<file path="config.mk">
export PLATFORM = ihp-sg13g2
export DESIGN_NAME = bus_encode
export DESIGN_NICKNAME = d
export VERILOG_FILES = /design/src/rtl/bus_encode.sv
export SDC_FILE = /design/constraint.sdc
export NUM_CORES = 1
export LEC_CHECK = 0
export BUFFER_PORTS_ARGS = -buffer_cell sg13g2_buf_2
export CORE_ASPECT_RATIO = 1.2
export CORE_UTILIZATION = 50
export CTS_CLUSTER_DIAMETER = 60
export DETAILED_ROUTE_END_ITERATION = 8
export PLACE_DENSITY = 0.73
export SLEW_MARGIN = 0
export SYNTH_ARGS = -nofsm -noshare
export SYNTH_HDL_FRONTEND = slang
export SYNTH_SLANG_ARGS = --single-unit
export TNS_END_PERCENT = 30
</file>
<file path="constraint.sdc">
create_clock -name clk -period 0.9 [get_ports clk]
set_input_delay 0.045 -clock clk [delete_from_list [all_inputs] [get_ports clk]]
set_output_delay 0.045 -clock clk [all_outputs]
set_load 0.01 [all_outputs]
</file>
<file path="src/rtl/bus_encode.sv">
// Serializes wide words from a small FIFO into little-endian low-width beats,
// handshaking each beat with a start pulse / finish pulse transmitter.
module bus_encode #(
  parameter  int BRUST_SIZE_LOG  = 2,
  parameter  int LOW_DATA_WIDTH  = 8,
  parameter  int FIFO_DEPTH_LOG  = 1,
  localparam int HIGH_DATA_WIDTH = LOW_DATA_WIDTH << BRUST_SIZE_LOG
) (
  input  logic                       clk,
  input  logic                       rst,
  input  logic [HIGH_DATA_WIDTH-1:0] high_write_data,
  input  logic                       high_write_valid,
  output logic                       high_write_ready,
  output logic                       low_write_valid,
  output logic [LOW_DATA_WIDTH-1:0]  low_write_data,
  input  logic                       low_write_finish,
  output logic                       busy
);

  localparam int FIFO_DEPTH = 1 << FIFO_DEPTH_LOG;
  localparam logic [FIFO_DEPTH_LOG:0]   DEPTH_COUNT = (FIFO_DEPTH_LOG + 1)'(FIFO_DEPTH);
  localparam logic [BRUST_SIZE_LOG-1:0] LAST_BEAT   = '1;

  typedef enum logic [1:0] {IDLE, START, WAIT} state_t;

  state_t                      state_q, state_d;
  logic [HIGH_DATA_WIDTH-1:0]  mem_q [FIFO_DEPTH];
  logic [HIGH_DATA_WIDTH-1:0]  mem_d [FIFO_DEPTH];
  logic [FIFO_DEPTH_LOG-1:0]   wr_ptr_q, wr_ptr_d;
  logic [FIFO_DEPTH_LOG-1:0]   rd_ptr_q, rd_ptr_d;
  logic [FIFO_DEPTH_LOG:0]     count_q, count_d;
  logic [HIGH_DATA_WIDTH-1:0]  shift_q, shift_d;
  logic [BRUST_SIZE_LOG-1:0]   beat_q, beat_d;
  logic                        valid_q, valid_d;
  logic [LOW_DATA_WIDTH-1:0]   data_q, data_d;
  logic                        push;
  logic                        pop;

  // Ready looks only at the stored count, so a full buffer refuses a push
  // even on the cycle the serializer pops.
  assign high_write_ready = (count_q < DEPTH_COUNT);
  assign push             = high_write_valid && high_write_ready;
  assign low_write_valid  = valid_q;
  assign low_write_data   = data_q;
  assign busy             = (state_q != IDLE) || (count_q != '0);

  always_comb begin
    state_d = state_q;
    shift_d = shift_q;
    beat_d  = beat_q;
    valid_d = 1'b0;
    data_d  = data_q;
    pop     = 1'b0;
    case (state_q)
      IDLE: begin
        if (count_q != '0) begin
          pop     = 1'b1;
          shift_d = mem_q[rd_ptr_q];
          beat_d  = '0;
          state_d = START;
          valid_d = 1'b1;
          data_d  = mem_q[rd_ptr_q][LOW_DATA_WIDTH-1:0];
        end
      end
      START: state_d = WAIT;
      WAIT: begin
        if (low_write_finish) begin
          if (beat_q != LAST_BEAT) begin
            shift_d = shift_q >> LOW_DATA_WIDTH;
            beat_d  = beat_q + 1'b1;
            state_d = START;
            valid_d = 1'b1;
            data_d  = shift_d[LOW_DATA_WIDTH-1:0];
          end else if (count_q != '0) begin
            // Chain straight into the next word so back-to-back words have no gap.
            pop     = 1'b1;
            shift_d = mem_q[rd_ptr_q];
            beat_d  = '0;
            state_d = START;
            valid_d = 1'b1;
            data_d  = mem_q[rd_ptr_q][LOW_DATA_WIDTH-1:0];
          end else begin
            state_d = IDLE;
          end
        end
      end
      default: state_d = IDLE;
    endcase
  end

  always_comb begin
    mem_d    = mem_q;
    wr_ptr_d = wr_ptr_q;
    rd_ptr_d = rd_ptr_q;
    count_d  = count_q;
    if (push) begin
      mem_d[wr_ptr_q] = high_write_data;
      wr_ptr_d        = wr_ptr_q + 1'b1;
    end
    if (pop) begin
      rd_ptr_d = rd_ptr_q + 1'b1;
    end
    if (push && !pop) begin
      count_d = count_q + 1'b1;
    end else if (!push && pop) begin
      count_d = count_q - 1'b1;
    end
  end

  always_ff @(posedge clk) begin
    if (rst) begin
      state_q  <= IDLE;
      mem_q    <= '{default: '0};
      wr_ptr_q <= '0;
      rd_ptr_q <= '0;
      count_q  <= '0;
      shift_q  <= '0;
      beat_q   <= '0;
      valid_q  <= 1'b0;
      data_q   <= '0;
    end else begin
      state_q  <= state_d;
      mem_q    <= mem_d;
      wr_ptr_q <= wr_ptr_d;
      rd_ptr_q <= rd_ptr_d;
      count_q  <= count_d;
      shift_q  <= shift_d;
      beat_q   <= beat_d;
      valid_q  <= valid_d;
      data_q   <= data_d;
    end
  end

endmodule
</file>
==> results of run 1 <==
worst max-delay path by stage:
| stage | start | to | slack (ns) | depth (start not counted) |
|---|---|---|---|---|
| 2_1_floorplan | state_q[0] | low_write_data[1] | 0.005 | 7 |
| 3_3_place_gp | beat_q[0] | shift_q[21] | -0.11 | 6 |
| 3_5_place_dp | beat_q[0] | shift_q[27] | -0.13 | 6 |
| 4_1_cts | state_q[1] | shift_q[29] | -0.08 | 6 |
| 5_1_grt | state_q[1] | shift_q[13] | -0.16 | 5 |
| 6_report | state_q[1] | shift_q[30] | -0.09 | 6 |
metrics by stage:
step | setup TNS [ns] | instances | instance area, um^2 | hold WS [ns]
detailed placement | -4.33 | 791 | 11400 | 0.226
global placement | -2.39 | 791 | 11400 | 0.221
floorplan | 0 | 681 | 10800 | 0.146
finish | -2.36 | 865 | 13400 | 0.0384
global route | -7.43 | 865 | 13400 | 0.0326
CTS | -2.41 | 864 | 13100 | 0.0292
final cells by class:
class	count	area, um^2
multi-input cells	411	3840
fillers	902	6090
inverters	2	10.9
tie cells	105	762
clock inverters	7	38.1
repair buffers	210	2760
flip-flops and latches	105	5150
clock buffers	25	807
placed cells by master (no fill, tap or decap), types with 28 or more instances in the layout:
cell / instances
a21oi_1: 83
buf_1: 61
dlygate4sd3_1: 33
a22oi_1: 48
buf_8: 38
buf_2: 78
dfrbpq_1: 102
nand3_1: 44
nand2_1: 141
nand2b_1: 28
tiehi: 105
registers in the layout (all words and copies together) (netlist names):
signal,cells
mem_q,64
shift_q,24
low_write_data,8
beat_q,2
count_q,2
state_q,2
low_write_valid,1
rd_ptr_q,1
wr_ptr_q,1
cells in the mapped netlist, drive strengths merged:
cell type,number
and3,2
a21o,1
buf,58
and2,3
nor2,1
nand2b,28
dfrbpq,105
nor4,2
tiehi,1
a221oi,1
mux2,8
nand3b,2
inv,2
nor2b,4
nand2,158
xor2,1
nand3,44
or4,1
nor3,2
a21oi,103
a22oi,48
o21ai,1
or3,1
critical path, delay by kind of cell, from the launching register on:
family          cells  cell delay [ns]
compound gates      1             0.07
buf+inv             2             0.21
flops               1             0.19
simple gates        3             0.39
cells by family after synthesis:
family | after synthesis | synth area share
AOI/OAI and AO/OA | 154 | 0.152
buffers and inverters | 60 | 0.119
muxes | 8 | 0.0145
xor gates and xnor gates | 1 | 0.00145
DFF | 105 | 0.513
other | 1 | 0.000723
and+or+nand+nor | 248 | 0.200
power breakdown:
part	total, mW	switching (mW)	internal [mW]
Clock	4.17	1.39	2.78
Sequential	6.98	0.151	6.83
Combinational	3.18	1.46	1.72
metal layers:
metal,GRT usage,part of all wire,vias to the layer above
Metal5,0,0,-
Metal3,0.116,0.36,122
Metal2,0.238,0.59,2124
Metal4,0.00257,0.049,0
Metal1,-,-,2526
timing repair:
item | 4_1_cts | 5_1_grt
gates resized for setup | 32 | 47
setup buffers | 8 | 3
setup endpoints to repair | 92 | 97
hold buffers | 33 | 0
endpoints found under the hold margin | 65 | 0
gates cloned | 0 | 0
pin swaps | 35 | 45
==> flow_summary.json, run 1 <==
{
  "grt.total_usage": 0.0861,
  "area_delta_synth_final_pct": 33.1,
  "post-route-util": 0.687,
  "grt_pass1_vias": 4865,
  "ir_worst_vdd_mv": 23.5,
  "hp-start": "high_write_valid",
  "synthCells": 577,
  "cp-start-kind": "register",
  "cp-end-kind": "register",
  "finalSetupViolations": 65,
  "dr.pass1.iters": 4,
  "tightest_slew_ns": 0.191,
  "required_ns": 1.08,
  "ctsRootBufferMaster": "buf_8",
  "crit_chain": "nor2b_2 > nand3_1 > buf_8 > buf_16 > nand3_1 > a21oi_2",
  "cap_violations": 0,
  "max_stage_delay_ns": 0.19,
  "dr_wl_metal4_um": 957,
  "antennaDiodeCount": 0,
  "synth_cell_types": 29,
  "drv_slew": 0,
  "reg2reg_depth": 6,
  "wl_metal3_um": 7060,
  "r2r_start": "state_q[1]",
  "die_area_um2": 31300,
  "postRouteAntennaNets": 0,
  "wl_metal2_um": 11500,
  "hold_class": "input pin to register",
  "max-clock-path-buffers": 2,
  "clock_skew_ns": 0.00873,
  "drtIter0Drc": 318,
  "arrival_ns": 1.16,
  "layout_min_cycle_time_ns": 0.986,
  "htree_levels": 4,
  "drt_wl_total_um": 19500,
  "grt_pass1_wl_um": 30900,
  "hold_depth": 4,
  "numPortBuffers": 46,
  "ys_ff_latch": 105,
  "fmax_mhz": 1010,
  "vias": 4772,
  "critPathMostFrequentCell": "nand3_1",
  "yosysSeqAreaShare": 0.513,
  "cts_tree": "built",
  "synth_top_area_frac": 0.513,
  "syn_area_um2": 10000,
  "fin_nets": 888,
  "path_max_fanout": 8,
  "slowest_stage": "dfrbpq_2",
  "clock_latency_ns": 0.30,
  "fp.coreArea_um2": 19500,
  "grt_max_degree": 17,
  "min_delay_worst_endpoint": "count_q[1]",
  "cts-buffers-inserted": 17,
  "tap_cells": 0,
  "relSlewSlack": 0.924,
  "yosysTopAreaCell": "dfrbpq_1",
  "antenna_found_initial": 0,
  "io_pins": 47,
  "violations": "fanout limit, setup timing",
  "worst_slack_ns": -0.0857,
  "drive_gt1_frac": 0.220,
  "synth.area.top_cells": "dfrbpq_1 (51%), nand2_1 (11%), a21oi_1 (8.8%), buf_8 (6.6%), a22oi_1 (5.2%)",
  "synth.avg_cell_area_um2": 17.4,
  "hold_violations": 0,
  "ys_warn_count": 1,
  "start_util": 0.516,
  "num_rows": 40,
  "rsz0062_at_grt": "true",
  "viasPerCell": 5.52,
  "die_h_um": 190,
  "leakage_nw": 486,
  "die_width_um": 164,
  "power_density_nw_per_um2": 1070,
  "clock-sinks": 105,
  "cts.clk_slew.worst_paths_ns": 0.03,
  "routedWlPerCell_um": 22.6,
  "grt_overflow_total": 0,
  "p_total_mw": 14.3,
  "drv_fanout": 1,
  "worstReg2RegEnd": "shift_q[30]",
  "dpl_worst_slack_ns": -0.132,
  "status": "complete, but fails checks",
  "hpwl_um": 14600,
  "drc": 0,
  "gp_congestion": 0.478,
  "finalCritPeriodShare": 1.10,
  "rrSetupSlack_ns": -0.09,
  "path_class": "register to register"
}
Power figures use the tool's default switching activity.
==> run 2, diff against run 1 <==
--- a/config.mk
+++ b/config.mk
@@ -5,12 +5,13 @@
 export SDC_FILE = /design/constraint.sdc
 export NUM_CORES = 1
 export LEC_CHECK = 0
+export ABC_AREA = 1
 export BUFFER_PORTS_ARGS = -buffer_cell sg13g2_buf_2
 export CORE_ASPECT_RATIO = 1.2
-export CORE_UTILIZATION = 50
+export CORE_UTILIZATION = 45
 export CTS_CLUSTER_DIAMETER = 60
 export DETAILED_ROUTE_END_ITERATION = 8
-export PLACE_DENSITY = 0.73
+export PLACE_DENSITY = 0.67
 export SLEW_MARGIN = 0
 export SYNTH_ARGS = -nofsm -noshare
 export SYNTH_HDL_FRONTEND = slang
==> run 2 against run 1 <==
  * The flow still finishes with violations (fanout limit, setup timing)
  * Maximum frequency shrank 3.9%
  * Register-to-register slack lost 0.04 ns
  * Final area shrank 2.2%
  * Clock skew shrank 0.0012 ns
  * Final cell count shrank 2.8%
  * Sequential share of layout area grew 0.88 points
  * Hold slack gained 0.014 ns
  * Critical path type unchanged
  * Critical endpoint is now low_write_data[1]
  * Highest routed layer unchanged
==> flow_summary.json, run 2 <==
{
  "final_area_um2": 13100,
  "clock_skew_ns": 0.00749,
  "cts_tree": "built",
  "relSlewSlack": 0.902,
  "die_area_um2": 32100,
  "cts-buffers-inserted": 17,
  "tightest_slew_ns": 0.247,
  "drc": 0,
  "p_total_mw": 16.8,
  "finalCritPeriodShare": 1.14,
  "reg2reg_depth": 8,
  "ir_worst_vdd_mv": 60.2,
  "hold_depth": 5,
  "ctsRootBufferMaster": "buf_8",
  "placed_area_um2": 11100,
  "synth.most_common_cell": "dfrbpq_1",
  "drtIter0Drc": 168,
  "r2r_start": "state_q[1]",
  "drv_slew": 0,
  "yosysSeqAreaShare": 0.550,
  "grt_pass1_vias": 4627,
  "max_stage_delay_ns": 0.21,
  "synthTopCellsByCount": "dfrbpq_1 (105), o21ai_1 (98), a21oi_1 (79), inv_1 (71), nand2_1 (68)",
  "synth.avg_cell_area_um2": 16.5,
  "worst_slack_ns": -0.126,
  "power_density_nw_per_um2": 1290,
  "rsz0062_at_grt": "true",
  "cp-end-kind": "register",
  "grt.total_usage": 0.0798,
  "drive_gt1_frac": 0.272,
  "antennaDiodeCount": 0,
  "layout_commonest_cell": "tiehi",
  "dr_wl_metal4_um": 361,
  "dr.pass1.iters": 4,
  "drt_wl_total_um": 18000,
  "area_delta_synth_final_pct": 39.7,
  "leakage_nw": 565,
  "post-route-util": 0.643,
  "synth_cell_types": 23,
  "max-clock-path-buffers": 2,
  "hold_violations": 0,
  "slowest_stage": "dfrbpq_2",
  "clock_latency_ns": 0.30,
  "start_util": 0.460,
  "largest_reg_flops": 64,
  "postRouteAntennaNets": 0,
  "vias": 4415,
  "hold_class": "input pin to register",
  "min_delay_worst_endpoint": "beat_q[0]",
  "grt_overflow_total": 0,
  "critPathMostFrequentCell": "a21oi_2",
  "cap_violations": 0,
  "synth_top_area_frac": 0.550,
  "io_pins": 47,
  "gp_congestion": 0.488,
  "antenna_found_initial": 0,
  "drv_fanout": 1,
  "cts.clk_slew.worst_paths_ns": 0.03,
  "synth_flop_cell": "dfrbpq_1",
  "viasPerCell": 5.25,
  "fmax_mhz": 975,
  "worstReg2RegEnd": "low_write_data[1]",
  "layout_min_cycle_time_ns": 1.03,
  "violations": "fanout limit, setup timing",
  "cpLargestDelayFamily": "buffers and inverters",
  "crit_buf_inv": 4,
  "routedWlPerCell_um": 21.4,
  "numPortBuffers": 46,
  "num_rows": 41,
  "required_ns": 1.07,
  "path_class": "register to register",
  "ys_warn_count": 1,
  "regMostFlops": "mem_q",
  "path_max_fanout": 7,
  "synthCells": 566,
  "ys_ff_latch": 105,
  "wl_metal2_um": 10500,
  "yosysTopAreaCell": "dfrbpq_1",
  "status": "complete, but fails checks",
  "clock-sinks": 105,
  "die_h_um": 193,
  "rrSetupSlack_ns": -0.13,
  "wl_metal3_um": 7180,
  "crit_chain": "buf_1 > a21oi_2 > buf_2 > nand2_2 > buf_8 > buf_16 > a22oi_1 > a21oi_2",
  "hpwl_um": 13700,
  "grt_pass1_wl_um": 29000,
  "hp-start": "low_write_finish",
  "htree_levels": 4,
  "final_cell_mix": "tiehi (105), dfrbpq_1 (102), o21ai_1 (98)",
  "tap_cells": 0,
  "syn_area_um2": 9350,
  "fin_nets": 872,
  "finalSetupViolations": 64,
  "synth.area.top_cells": "dfrbpq_1 (55%), o21ai_1 (9.5%), a21oi_1 (7.7%), nand2_1 (5.3%), inv_1 (4.1%)",
  "cp-start-kind": "register",
  "die_width_um": 167,
  "arrival_ns": 1.20,
  "grt_max_degree": 17,
  "fp.coreArea_um2": 20300
}
run 2: changes by cell type in the layout (fill, tap and decap cells not counted), sizes merged, moves of 19 or more:
cell	previous run	this run
inv	9	82
buf	202	172
nand2b	28	0
nor2	1	20
o21ai	1	98
nand3	44	2
nand2	158	100
a22oi	48	17
run 2: routing by layer:
metal,part of all wire,up-vias,GRT usage
Metal5,0,-,0
Metal4,0.020,0,0.00218
Metal3,0.40,67,0.112
Metal2,0.58,1960,0.219
Metal1,-,2388,-
run 2: report_power, final:
group          switching, mW  internal, mW
Clock                   1.32          2.68
Sequential             0.320          7.53
Combinational           2.38          2.61
run 2: cells by family after synthesis:
kind of cell              synth area share
AOI/OAI and AO/OA                    0.227
and+or+nand+nor                      0.115
buffers and inverters                0.105
DFF                                  0.550
xor gates and xnor gates           0.00155
other                             0.000776
run 2: worst max path at each step:
stage               start                end  cells after the start
3_3_place_gp   state_q[1]         shift_q[9]                      9
6_report       state_q[1]  low_write_data[1]                      8
3_5_place_dp   state_q[0]        shift_q[23]                      6
2_1_floorplan   beat_q[0]  low_write_data[1]                      8
5_1_grt        state_q[1]  low_write_data[1]                      8
4_1_cts        state_q[1]        shift_q[23]                      7
run 2: worst register-to-register path, stage delays in order, from the launching register on:
cell      delay (ns)
dfrbpq_2        0.21
buf_1           0.08
a21oi_2         0.08
buf_2           0.10
nand2_2         0.06
buf_8           0.10
buf_16          0.08
a22oi_1         0.11
a21oi_2         0.08
run 2: repair_timing:
item,4_1_cts,5_1_grt
hold endpoints to repair,68,0
setup buffers,9,7
endpoints found under the setup margin,92,99
pin swaps,11,18
hold buffers,34,0
gates resized for setup,39,32
run 2: cell type report:
class / count / area (um^2)
flip-flops and latches: 105 / 5150
multi-input cells: 343 / 3310
inverters: 75 / 423
fillers: 987 / 7250
repair buffers: 189 / 2630
clock inverters: 7 / 38.1
tie cells: 105 / 762
clock buffers: 17 / 749
run 2: through the flow:
step / hold WS [ns] / setup TNS (ns) / cells / worst slack [ns]
detailed placement: 0.223 / -4.72 / 767 / -0.113
finish: 0.0520 / -3.99 / 841 / -0.126
CTS: 0.0359 / -3.72 / 834 / -0.119
global route: 0.0361 / -10.09 / 841 / -0.202
floorplan: 0.144 / 0 / 670 / 0.00513
global placement: 0.218 / -2.07 / 767 / -0.0674
